**src/rtl/enc_8_3_drain.sv**
```systemverilog
// Sequential 8-to-3 encoder: latches a multi-hot request vector and drains it
// as a stream of 3-bit indices in priority order, one per accepted transfer.
module enc_8_3_drain #(
  parameter bit PRIORITY_HIGH = 1'b1
) (
  input  logic       clk,
  input  logic       rst_n,
  input  logic       en,
  input  logic [7:0] a,
  output logic       in_ready,
  output logic [2:0] y,
  output logic       out_valid,
  input  logic       out_ready,
  output logic       last,
  output logic [3:0] cnt
);

  typedef enum logic {IDLE = 1'b0, DRAIN = 1'b1} state_t;

  state_t     state_reg, state_next;
  logic [7:0] pend_reg;
  logic [2:0] y_reg;
  logic       last_reg;
  logic [3:0] cnt_reg;
  logic [7:0] pend_clr;
  logic       load;
  logic       xfer;

  // Index of the bit that goes out first: highest or lowest set bit.
  function automatic logic [2:0] prio(input logic [7:0] v);
    logic [2:0] idx;
    idx = 3'd0;
    if (PRIORITY_HIGH) begin
      for (int i = 0; i < 8; i++)
        if (v[i]) idx = 3'(i);
    end else begin
      for (int i = 7; i >= 0; i--)
        if (v[i]) idx = 3'(i);
    end
    return idx;
  endfunction

  function automatic logic [3:0] popcount(input logic [7:0] v);
    logic [3:0] n;
    n = 4'd0;
    for (int i = 0; i < 8; i++)
      n = n + {3'd0, v[i]};
    return n;
  endfunction

  // Pending vector with the currently presented index removed.
  generate
    for (genvar gi = 0; gi < 8; gi++) begin : g_clr
      assign pend_clr[gi] = pend_reg[gi] & (y_reg != 3'(gi));
    end
  endgenerate

  assign load = (state_reg == IDLE) && en && (a != 8'd0);
  assign xfer = (state_reg == DRAIN) && out_ready;

  // State register.
  always_ff @(posedge clk) begin
    if (!rst_n) state_reg <= IDLE;
    else        state_reg <= state_next;
  end

  // Next state: leave IDLE on a nonzero load, return after the final transfer.
  always_comb begin
    state_next = state_reg;
    case (state_reg)
      IDLE:    if (load) state_next = DRAIN;
      DRAIN:   if (xfer && (pend_clr == 8'd0)) state_next = IDLE;
      default: state_next = IDLE;
    endcase
  end

  // Handshake outputs decoded straight from the state flop.
  always_comb begin
    in_ready  = (state_reg == IDLE);
    out_valid = (state_reg == DRAIN);
  end

  // Datapath: load the vector, then step to the next index on each transfer.
  // y is left untouched on the final transfer so it holds its last value.
  always_ff @(posedge clk) begin
    if (!rst_n) begin
      pend_reg <= 8'd0;
      y_reg    <= 3'd0;
      last_reg <= 1'b0;
      cnt_reg  <= 4'd0;
    end else if (load) begin
      pend_reg <= a;
      y_reg    <= prio(a);
      last_reg <= (popcount(a) == 4'd1);
      cnt_reg  <= popcount(a);
    end else if (xfer) begin
      if (pend_clr != 8'd0) begin
        pend_reg <= pend_clr;
        y_reg    <= prio(pend_clr);
        last_reg <= (popcount(pend_clr) == 4'd1);
        cnt_reg  <= cnt_reg - 4'd1;
      end else begin
        pend_reg <= 8'd0;
        last_reg <= 1'b0;
        cnt_reg  <= 4'd0;
      end
    end
  end

  assign y    = y_reg;
  assign last = last_reg;
  assign cnt  = cnt_reg;

endmodule
```
**config.mk**
```make
export PLATFORM = asap7
export DESIGN_NAME = enc_8_3_drain
export DESIGN_NICKNAME = d
export VERILOG_FILES = /design/src/rtl/enc_8_3_drain.sv
export SDC_FILE = /design/constraint.sdc
export NUM_CORES = 1
export LEC_CHECK = 0
export BUFFER_PORTS_ARGS = -buffer_cell BUFx3_ASAP7_75t_R
export CORE_AREA = 1.2 1.2 6.2 10
export CORNER = TC
export DETAILED_ROUTE_END_ITERATION = 6
export DIE_AREA = 0 0 7.4 11.2
export GPL_TIMING_DRIVEN = 0
export HOLD_SLACK_MARGIN = 3.0
export PLACE_DENSITY = 0.79
export SLEW_MARGIN = 20
export SYNTH_ARGS = -nofsm -noshare
export SYNTH_HDL_FRONTEND = slang
export SYNTH_SLANG_ARGS = --single-unit
export TNS_END_PERCENT = 100
```
**constraint.sdc**
```tcl
# times in ps, capacitances in fF
create_clock -name clk -period 535 [get_ports clk]
set_clock_uncertainty 15 [all_clocks]
set_input_delay 80.25 -clock clk [delete_from_list [all_inputs] [get_ports clk]]
set_output_delay 80.25 -clock clk [all_outputs]
set_load 2 [all_outputs]
```
Word level (Yosys, flattened, before mapping) --
Cells that the tools add are included.
Cells by class: $add $sub $neg 15, equal/unequal tests 9, multiplexer cells 29, bitwise logic cells 9, reductions and logical operators 11
Operators by type and width (number):
- 3-bit two-way mux | 15
- 4-bit by 1-bit adder with 4-bit output | 8
- 8-bit two-way mux | 3
- 8-bit nonzero test | 2
- 4-bit two-way mux | 3
- 3-bit != test (second input constant) | 4
- 3-bit by 1-bit adder with 4-bit output | 2
- 1-bit AND | 8
- 4-bit by 1-bit equality test with 1-bit output (second input constant) | 2
- 8-bit logical NOT | 1
- 1-bit two-way mux | 7
- 2-bit by 1-bit adder with 3-bit output | 2
- 3-bit by 2-bit != test with 1-bit output (second input constant) | 2
- 1-bit by 1-bit adder with 2-bit output | 2
- 1-bit logical AND | 4
- 2-bit nonzero test | 2
- 4-bit by 1-bit subtractor with 4-bit output (second input constant) | 1
- 3-bit by 1-bit != test with 1-bit output (second input constant) | 1
- 3-bit nonzero test | 1
- 1-bit case mux with 2 select lines | 1
- 2-bit AND reduction | 1
- 1-bit inverter | 1
Storage, ports and cells: register bits after elaboration 17, input port bits 12, logic and storage cells 78

Longest topological paths before layout --
Gate-level depths: netlist (run 1).
word-level depth 13, mapped depth 12, gate-level depth less buffers 12

Worst setup path after synthesis (run 1) --
No wires, ideal clock.
kind input to register, from in a[1], to reg last_reg, in the netlist last, setup time 17.0 ps, arrival 450.1 ps, path slack 52.9 ps, stages on the path 12, buffers on the path 0, cell sequence INVx1 > FAx1 > FAx1 > INVx1 > FAx1 > INVx1 > NAND2x1 > FAx1 > XNOR2x2 > AND4x1 > OA21x2 > AO21x2
Between the ends: word-level cells in the longest chain between the ends 9
Ends and longest elaborated chain:
- start, declared | RTL line 9 | input logic [7:0] a,
- 1-bit by 1-bit adder with 2-bit output | RTL line 47 | n = n + {3'd0, v[i]};
- 2-bit by 1-bit adder with 3-bit output | RTL line 47
- 3-bit by 1-bit adder with 4-bit output | RTL line 47
- 4-bit by 1-bit adder with 4-bit output (4 in a row) | RTL line 47
- 4-bit by 1-bit equality test with 1-bit output | RTL line 94 | last_reg <= (popcount(a) == 4'd1);
- 1-bit two-way mux | RTL line 91 | end else if (load) begin
- end signal, assigned | RTL line 94
- end signal, assigned | RTL line 100 | last_reg <= (popcount(pend_clr) == 4'd1);
- end, declared | RTL line 23 | logic last_reg;
Parallel ways exist; a longest one is shown, timed or not. A chain may end at the register's enable or synchronous reset.

Worst setup path after layout (run 1) --
Ends and elaborated chain as after synthesis.

==> impl_metrics.env, run 1 <==
export IMPL_outcome="finished, final reports clean"
export IMPL_final_area_sq_um=27.8
export IMPL_yosys_warnings=1
export IMPL_drtIter0Drc=38
export IMPL_h_tree_depth=1
export IMPL_drt_total_wl_microns=488
export IMPL_io_buffers=21
export IMPL_viasPerCell=6.40
export IMPL_critPathRequiredTime_ps=554
export IMPL_p_int_mw=0.0995
export IMPL_placed_cells=285
export IMPL_power_density_nw_per_um2=5810
export IMPL_cp_start_kind="input pin"
export IMPL_largest_reg_flops=8
export IMPL_yosysSeqAreaShare_pct=20.8
export IMPL_dr_pass1_iters=2
export IMPL_synth_area_leaders="DFFHQNx1 21%, OA21x2 8.6%, AND2x2 7.3%"
export IMPL_grt_pass1_wl_microns=824
export IMPL_grt_usage_pct=7.83
export IMPL_die_h_microns=11.2
export IMPL_antenna_left=0
export IMPL_maxSlewViolCount=0
export IMPL_setup_tns_ps=0
export IMPL_rr_endpoint="last"
export IMPL_syn_num_nets=217
export IMPL_die_w_microns=7.40
export IMPL_synth_seq_cells=17
export IMPL_finalCriticalPeriod_ps=489
export IMPL_num_vias=1851
export IMPL_cts_buffers=3
export IMPL_antenna_cells=0
export IMPL_drive_above_1_share_pct=47.6
export IMPL_cts_tree="done"
export IMPL_post_dp_cell_area_sq_um=27.6
export IMPL_switching_share_pct=38.5
export IMPL_min_path_cells=3
export IMPL_synth_top_area_share_pct=20.8
export IMPL_synth_avg_cell_area_sq_um=0.119
export IMPL_setup_viol=0
export IMPL_switchingPower_mw=0.0623
export IMPL_cts_setup_buffers=0
export IMPL_syn_inst=200
export IMPL_die_area_sq_um=82.9
export IMPL_stdcell_count=289
export IMPL_peakVddDrop_mv=1.93
export IMPL_seq_power_share_pct=30.9
export IMPL_syn_area_sq_um=23.9
export IMPL_cts_num_sinks=17
export IMPL_hold_path_class="in -> reg"
export IMPL_row_count=32
export IMPL_clk_pin_slew_ps=30
export IMPL_initial_core_util_pct=56.2
export IMPL_p_leak_nw=23.0
export IMPL_fmax_ghz=2.04
export IMPL_wl_per_cell_microns=1.69
export IMPL_clockRootBuffer="BUFx2"
export IMPL_grt_max_degree=11
export IMPL_r2r_slack_ps=183
export IMPL_cts_hold_buffers=0
export IMPL_critPathMaxFanout=3
export IMPL_p_clk_share_pct=12.0
export IMPL_ioPinCount=22
export IMPL_r2r_start="y[1]"
export IMPL_first_global_vias=1830
export IMPL_syn2layout_area_growth_pct=16.7
export IMPL_hold_end="pend_reg[1]"
export IMPL_crit_arrival_ps=508
export IMPL_dp_hpwl_microns=415
export IMPL_synth_largest_area_cell="DFFHQNx1"
export IMPL_drv_cap=0
export IMPL_clk_latency_ps=45
export IMPL_critPathKind="in -> reg"
export IMPL_fin_util_pct=65.6
export IMPL_cts_resized=0
export IMPL_whs_ps=53.9
export IMPL_holdCritStartpoint="a[1]"
export IMPL_route_detailed_drc=0
export IMPL_rsz0062_at_grt="false"
export IMPL_slew_headroom_pct=73.6
export IMPL_cts_buffer_depth=2
export IMPL_synth_distinct_cells=36
export IMPL_p_comb_share_pct=57.1
export IMPL_worst_pin_slew_ps=84.3
export IMPL_cp_end_kind="register"
export IMPL_worst_r2r_cell_count=9
export IMPL_period_share_pct=91.4
export IMPL_design_core_area_sq_um=42.5
export IMPL_grt_overflow_total=0
export IMPL_fin_nets=243
export IMPL_finalHoldViolCount=0
export IMPL_fillers=264
export IMPL_gp_congestion=0.523
layout make-up:
class / instances / area, sq um / share of cell area [%]
multi-input cells: 147 / 16.5 / 59.4
well taps: 64 / 1.87 / 6.70
repair buffers: 21 / 1.84 / 6.60
clock buffers: 4 / 0.292 / 1.05
flip-flops and latches: 17 / 4.96 / 17.8
plain buffers: 9 / 1.05 / 3.77
inverters: 27 / 1.30 / 4.66
power by group through the flow:
stage               clock [mW]  combinational, mW  sequential [mW]
global route            0.0209             0.0969           0.0504
detailed placement           0             0.0922           0.0517
CTS                     0.0200             0.0925           0.0500
global placement             0             0.0919           0.0516
finish                  0.0195             0.0923           0.0500
floorplan                    0             0.0766           0.0510
cells by family after synthesis:
| family | Yosys count | synth area share (%) |
|---|---|---|
| compound gates | 77 | 38.8 |
| xor+xnor | 6 | 4.03 |
| fa+ha+maj | 5 | 4.28 |
| buf+inv | 36 | 9.84 |
| flops | 17 | 20.8 |
| simple gates | 59 | 22.2 |
worst max-delay path by stage:
stage,from,to,slack (ps)
floorplan,a[1],last,53
global placement,a[1],last,3
detailed placement,a[1],last,-3
CTS,a[1],last,50
global route,a[1],last,34
finish,a[1],last,46
worst max-delay path: stages:
cell and delay, ps:
BUFx3 16, INVx1 16, FAx1 67, FAx1 64, INVx1 20, FAx1 72, INVx1 23, NAND2x1 19
FAx1 21, XNOR2x2 38, AND4x1 32, OA21x2 22, AO21x2 15
cells in the final DEF (no fill, tap or decap), types with 8 or more instances in the layout:
master,instances
BUFx3,25
INVx1,24
AND2x2,20
OA21x2,20
AO21x1,20
DFFHQNx1,17
AND3x1,12
OA211x2,10
AOI21x1,8
Yosys cell counts, drive strengths merged:
| master | number |
|---|---|
| BUF | 9 |
| OA21 | 20 |
| OA211 | 10 |
| AOI211 | 5 |
| XOR2 | 1 |
| OR3 | 4 |
| AOI21 | 8 |
| AO21 | 21 |
| AO31 | 2 |
| OA31 | 1 |
| AOI22 | 1 |
| AND4 | 4 |
| XNOR2 | 5 |
| AND2 | 20 |
| OA22 | 1 |
| OR2 | 5 |
| AO22 | 1 |
| AND3 | 12 |
| AO32 | 1 |
| INV | 27 |
| NAND2 | 6 |
| AO211 | 3 |
| AOI221 | 1 |
| DFFHQN | 17 |
| NOR2 | 6 |
| OAI21 | 1 |
| OR4 | 2 |
| FA | 5 |
| OAI22 | 1 |
metal layers:
metal  vias to the layer above  global-route usage [%]  routed length [microns]
M1                         737                       -                        -
M2                        1020                    15.2                      165
M3                          83                    18.0                      278
M4                          11                    1.95                       32
M5                           0                    2.11                       12
M6                           0                       0                        0
M7                           -                       0                        0
through the flow:
step                      worst slack (ps)  power [mW]
after detailed placement             -2.54       0.144
after global placement                2.51       0.143
after CTS                             50.4       0.162
after global routing                  33.9       0.168
final                                 45.9       0.162
after floorplan                       52.9       0.128
Power figures use the tool's default switching activity.
==> run 2, diff against run 1 <==
--- a/config.mk
+++ b/config.mk
@@ -13,5 +13,5 @@
 export GPL_TIMING_DRIVEN = 0
 export HOLD_SLACK_MARGIN = 3.0
-export PLACE_DENSITY = 0.79
+export PLACE_DENSITY = 0.88
 export SLEW_MARGIN = 20
 export SYNTH_ARGS = -nofsm -noshare
==> constraint.sdc (replaced) <==
# times in ps, capacitances in fF
create_clock -name clk -period 535 [get_ports clk]
set_clock_uncertainty 15 [all_clocks]
set_input_delay 107 -clock clk [delete_from_list [all_inputs] [get_ports clk]]
set_output_delay 107 -clock clk [all_outputs]
set_load 2 [all_outputs]
==> run 2 against run 1 <==
Global-route usage grew 0.30 points. Hold slack gained 11 ps. Total power grew 4.5%. Non-clock buffer count is the same. Count of clock-buffer cells in the layout is the same. Via count grew 2.1%. Critical path depth is the same. Critical path type unchanged. Setup slack lost 25 ps.
==> impl_metrics.env, run 2 (synthesized netlist as in run 1, its figures left out) <==
export IMPL_path_common_cell="FAx1"
export IMPL_die_h_microns=11.2
export IMPL_cts_tree="done"
export IMPL_antenna_cells=0
export IMPL_dp_hpwl_microns=421
export IMPL_cts_buffers=3
export IMPL_critPathRequiredTime_ps=556
export IMPL_cts_num_sinks=17
export IMPL_initial_core_util_pct=56.2
export IMPL_switchingPower_mw=0.0637
export IMPL_whs_ps=64.6
export IMPL_cp_end_kind="register"
export IMPL_dr_pass1_iters=3
export IMPL_final_area_sq_um=28.0
export IMPL_io_buffers=21
export IMPL_crit_arrival_ps=535
export IMPL_hold_path_class="reg -> reg"
export IMPL_outcome="finished, final reports clean"
export IMPL_finalCriticalPeriod_ps=514
export IMPL_p_int_mw=0.105
export IMPL_row_count=32
export IMPL_drv_cap=0
export IMPL_cts_resized=0
export IMPL_gp_congestion=0.505
export IMPL_r2r_slack_ps=181
export IMPL_rsz0062_at_grt="false"
export IMPL_peakVddDrop_mv=2.39
export IMPL_slew_headroom_pct=73.4
export IMPL_clockRootBuffer="BUFx2"
export IMPL_drt_total_wl_microns=514
export IMPL_first_global_vias=1829
export IMPL_crit_cells=13
export IMPL_crit_buf_inv=4
export IMPL_die_area_sq_um=82.9
export IMPL_grt_usage_pct=8.13
export IMPL_worst_r2r_cell_count=7
export IMPL_setup_viol=0
export IMPL_antenna_left=0
export IMPL_seq_power_share_pct=29.7
export IMPL_cts_setup_buffers=0
export IMPL_wl_per_cell_microns=1.78
export IMPL_drtIter0Drc=25
export IMPL_h_tree_depth=1
export IMPL_cp_top_family="adder cells"
export IMPL_p_clk_share_pct=15.5
export IMPL_fin_nets=243
export IMPL_drive_above_1_share_pct=47.6
export IMPL_worstPathCellList="BUFx3 > INVx1 > FAx1 > FAx1 > INVx1 > FAx1 > INVx1 > NAND2x1 > FAx1 > XNOR2x2 > AND4x1 > OA21x2 > AO21x2"
export IMPL_setup_tns_ps=0
export IMPL_post_dp_cell_area_sq_um=27.6
export IMPL_period_share_pct=96.1
export IMPL_fmax_ghz=1.94
export IMPL_die_w_microns=7.40
export IMPL_final_common_cell="BUFx3"
export IMPL_maxSlewViolCount=0
export IMPL_viasPerCell=6.54
export IMPL_slowest_delay_ps=75
export IMPL_clk_latency_ps=47
export IMPL_cts_hold_buffers=0
export IMPL_grt_overflow_total=0
export IMPL_ioPinCount=22
export IMPL_critPathKind="in -> reg"
export IMPL_p_leak_nw=23.2
export IMPL_startpoint="a[1]"
export IMPL_p_comb_share_pct=54.8
export IMPL_worst_pin_slew_ps=85.3
export IMPL_final_cell_mix="25 x BUFx3, 24 x INVx1, 20 x AND2x2, 20 x OA21x2, 20 x AO21x1"
export IMPL_switching_share_pct=37.6
export IMPL_grt_pass1_wl_microns=852
export IMPL_route_detailed_drc=0
export IMPL_power_density_nw_per_um2=6050
export IMPL_num_vias=1889
export IMPL_syn2layout_area_growth_pct=17.3
export IMPL_cp_start_kind="input pin"
export IMPL_crit_path_end="last"
export IMPL_cp_slowest_cell="FAx1"
export IMPL_cts_buffer_depth=2
export IMPL_rr_endpoint="last"
export IMPL_largest_reg_flops=8
export IMPL_finalHoldViolCount=0
export IMPL_r2r_start="y[0]"
export IMPL_grt_max_degree=11
export IMPL_design_core_area_sq_um=42.5
export IMPL_clk_pin_slew_ps=33
export IMPL_critPathMaxFanout=3
[run 2: changes by cell type in the layout (fill, tap and decap cells not counted)]
cell    change
BUFx10      +1
BUFx2       -1
[run 2: how the worst min path moves through the flow]
stage,start,to,cells past startpoint
after floorplan,cnt[2],cnt[2],2
after global placement,cnt[2],cnt[2],2
after detailed placement,cnt[2],cnt[2],2
after CTS,cnt[2],cnt[2],2
after global routing,cnt[2],cnt[2],2
final,cnt[2],cnt[2],2
[run 2: worst reg2reg max path, stage delays in order, from the launching register on]
cell and delay, ps:
DFFHQNx1 82, BUFx3 42, OA21x2 32, FAx1 69
AND2x2 38, OA211x2 30, OR2x2 25, AO21x2 24
[run 2: final cells by class]
class                           count  area [sq um]
Buffer                              9          1.05
Sequential cell                    17          4.96
Clock buffer                        4         0.423
Multi-Input combinational cell    147          16.5
Tap cell                           64          1.87
Fill cell                         247          14.5
Inverter                           27          1.30
Timing Repair Buffer               21          1.84
[run 2: per-stage QoR]
step / instances / total power [mW] / worst slack (ps) / util [%]
after floorplan: 200 / 0.128 / 26.1 / -
after global placement: 285 / 0.143 / -22.0 / 64.9
after detailed placement: 285 / 0.144 / -28.9 / 64.9
after CTS: 289 / 0.169 / 23.0 / 65.9
after global routing: 289 / 0.175 / 1.15 / 65.9
final: 289 / 0.169 / 20.8 / 65.9
[run 2: power groups by stage]
| stage | registers (mW) | logic [mW] | clock network [mW] |
|---|---|---|---|
| floorplan | 0.0510 | 0.0766 | 0 |
| global placement | 0.0517 | 0.0911 | 0 |
| detailed placement | 0.0518 | 0.0923 | 0 |
| CTS | 0.0502 | 0.0927 | 0.0261 |
| global route | 0.0506 | 0.0969 | 0.0273 |
| finish | 0.0502 | 0.0928 | 0.0262 |
[run 2: metal layers]
metal	vias to the layer above	track usage (%)	wire length [microns]	part of all wire, %
M6	0	0	0	0
M5	0	2.61	15	2.9
M4	15	1.27	36	7.0
M1	738	-	-	-
M2	1016	15.1	156	30
M7	-	0	0	0
M3	120	19.5	306	60
==> run 3, diff against run 2 <==
- CELL_PAD_IN_SITES_DETAIL_PLACEMENT: unset -> 0
- CELL_PAD_IN_SITES_GLOBAL_PLACEMENT: unset -> 1
- CORE_AREA: 1.2 1.2 6.2 10 -> 1.2 1.2 6.8 11.1
- DIE_AREA: 0 0 7.4 11.2 -> 0 0 8 12.3
- SKIP_CTS_REPAIR_TIMING: unset -> 1
==> run 3 against run 2 <==
Setup slack improved by 6.4 ps. Critical path depth did not move. Non-clock buffer count is the same. Sequential cell count unchanged. Critical endpoint unchanged. Largest cell class unchanged.
==> impl_metrics.env, run 3 (synthesized netlist as in run 1, its figures left out) <==
export IMPL_outcome="finished, final reports clean"
export IMPL_clk_latency_ps=47
export IMPL_grt_overflow_total=0
export IMPL_switching_share_pct=37.5
export IMPL_p_leak_nw=23.2
export IMPL_hold_end="cnt[2]"
export IMPL_antenna_cells=0
export IMPL_antenna_left=0
export IMPL_die_h_microns=12.3
export IMPL_design_core_area_sq_um=53.5
export IMPL_cp_start_kind="input pin"
export IMPL_gp_congestion=0.499
export IMPL_crit_arrival_ps=539
export IMPL_grt_pass1_wl_microns=815
export IMPL_first_global_vias=1721
export IMPL_die_area_sq_um=98.4
export IMPL_p_comb_share_pct=54.8
export IMPL_r2r_start="y[0]"
export IMPL_r2r_slack_ps=180
export IMPL_setup_tns_ps=0
export IMPL_num_vias=1819
export IMPL_viasPerCell=6.12
export IMPL_largest_reg_flops=8
export IMPL_cts_buffers=3
export IMPL_period_share_pct=94.9
export IMPL_setup_viol=0
export IMPL_holdCritStartpoint="cnt[2]"
export IMPL_route_detailed_drc=0
export IMPL_p_int_mw=0.105
export IMPL_drv_cap=0
export IMPL_io_buffers=21
export IMPL_die_w_microns=8
export IMPL_dp_hpwl_microns=424
export IMPL_rsz0062_at_grt="false"
export IMPL_rr_endpoint="last"
export IMPL_final_cell_mix="25 x BUFx3, 24 x INVx1, 20 x AND2x2, 20 x OA21x2, 20 x AO21x1"
export IMPL_cts_tree="done"
export IMPL_row_count=36
export IMPL_initial_core_util_pct=44.6
export IMPL_worst_pin_slew_ps=82.0
export IMPL_clk_pin_slew_ps=34
export IMPL_fmax_ghz=1.97
export IMPL_peakVddDrop_mv=2.18
export IMPL_clockRootBuffer="BUFx2"
export IMPL_switchingPower_mw=0.0632
export IMPL_syn2layout_area_growth_pct=18.3
export IMPL_cts_buffer_depth=2
export IMPL_grt_max_degree=11
export IMPL_critPathMaxFanout=3
export IMPL_drtIter0Drc=54
export IMPL_maxSlewViolCount=0
export IMPL_wl_per_cell_microns=1.72
export IMPL_hold_path_class="reg -> reg"
export IMPL_critPathRequiredTime_ps=567
export IMPL_p_clk_share_pct=15.4
export IMPL_drt_total_wl_microns=510
export IMPL_final_common_cell="BUFx3"
export IMPL_drive_above_1_share_pct=47.6
export IMPL_whs_ps=64.4
export IMPL_fin_nets=243
export IMPL_critPathKind="in -> reg"
export IMPL_finalCriticalPeriod_ps=508
export IMPL_finalHoldViolCount=0
export IMPL_cts_num_sinks=17
export IMPL_min_path_cells=2
export IMPL_worst_r2r_cell_count=7
export IMPL_ioPinCount=22
export IMPL_h_tree_depth=1
export IMPL_power_density_nw_per_um2=5980
export IMPL_seq_power_share_pct=29.7
export IMPL_dr_pass1_iters=3
export IMPL_cp_end_kind="register"
export IMPL_slew_headroom_pct=74.4
export IMPL_grt_usage_pct=6.40
run 3: through the flow:
step | utilization [%] | area, sq um | worst slack, ps | power (mW) | instances
global route | 52.7 | 28.2 | 2.93 | 0.174 | 297
finish | 52.7 | 28.2 | 27.2 | 0.169 | 297
floorplan | - | 23.9 | 26.1 | 0.128 | 200
global placement | 51.9 | 27.8 | -27.1 | 0.144 | 293
detailed placement | 51.9 | 27.8 | -26.9 | 0.144 | 293
CTS | 52.7 | 28.2 | 25.9 | 0.169 | 297
run 3: critical path: stages:
cell and delay, ps:
BUFx3 16, INVx1 17, FAx1 59, FAx1 62, INVx1 19, FAx1 80, INVx1 25, NAND2x1 15
FAx1 26, XNOR2x2 45, AND4x1 19, OA21x2 23, AO21x2 24
run 3: how the worst max path moves through the flow:
stage,startpoint,to,slack (ps),depth (start not counted)
6_report,a[1],last,27,13
5_1_grt,a[1],last,3,13
4_1_cts,a[1],last,26,13
3_5_place_dp,a[1],last,-27,13
3_3_place_gp,a[1],last,-27,13
2_1_floorplan,a[1],last,26,12
run 3: cell type report:
class	count	area (sq um)
Inverter	27	1.30
Timing Repair Buffer	21	1.84
Fill cell	329	25.3
Buffer	9	1.05
Sequential cell	17	4.96
Tap cell	72	2.10
Multi-Input combinational cell	147	16.5
Clock buffer	4	0.423
run 3: metal layers:
metal / vias up / wire (microns) / GRT usage, %
M7: - / 0 / 0
M6: 0 / 0 / 0
M5: 0 / 15 / 2.20
M4: 11 / 29 / 1.34
M3: 66 / 292 / 15.1
M2: 1005 / 172 / 12.0
M1: 737 / - / -
run 3: power by group through the flow:
stage | clock network (mW) | logic (mW) | registers (mW)
2_1_floorplan | 0 | 0.0766 | 0.0510
3_3_place_gp | 0 | 0.0920 | 0.0517
6_report | 0.0260 | 0.0925 | 0.0502
5_1_grt | 0.0273 | 0.0966 | 0.0505
4_1_cts | 0.0262 | 0.0928 | 0.0502
3_5_place_dp | 0 | 0.0925 | 0.0518
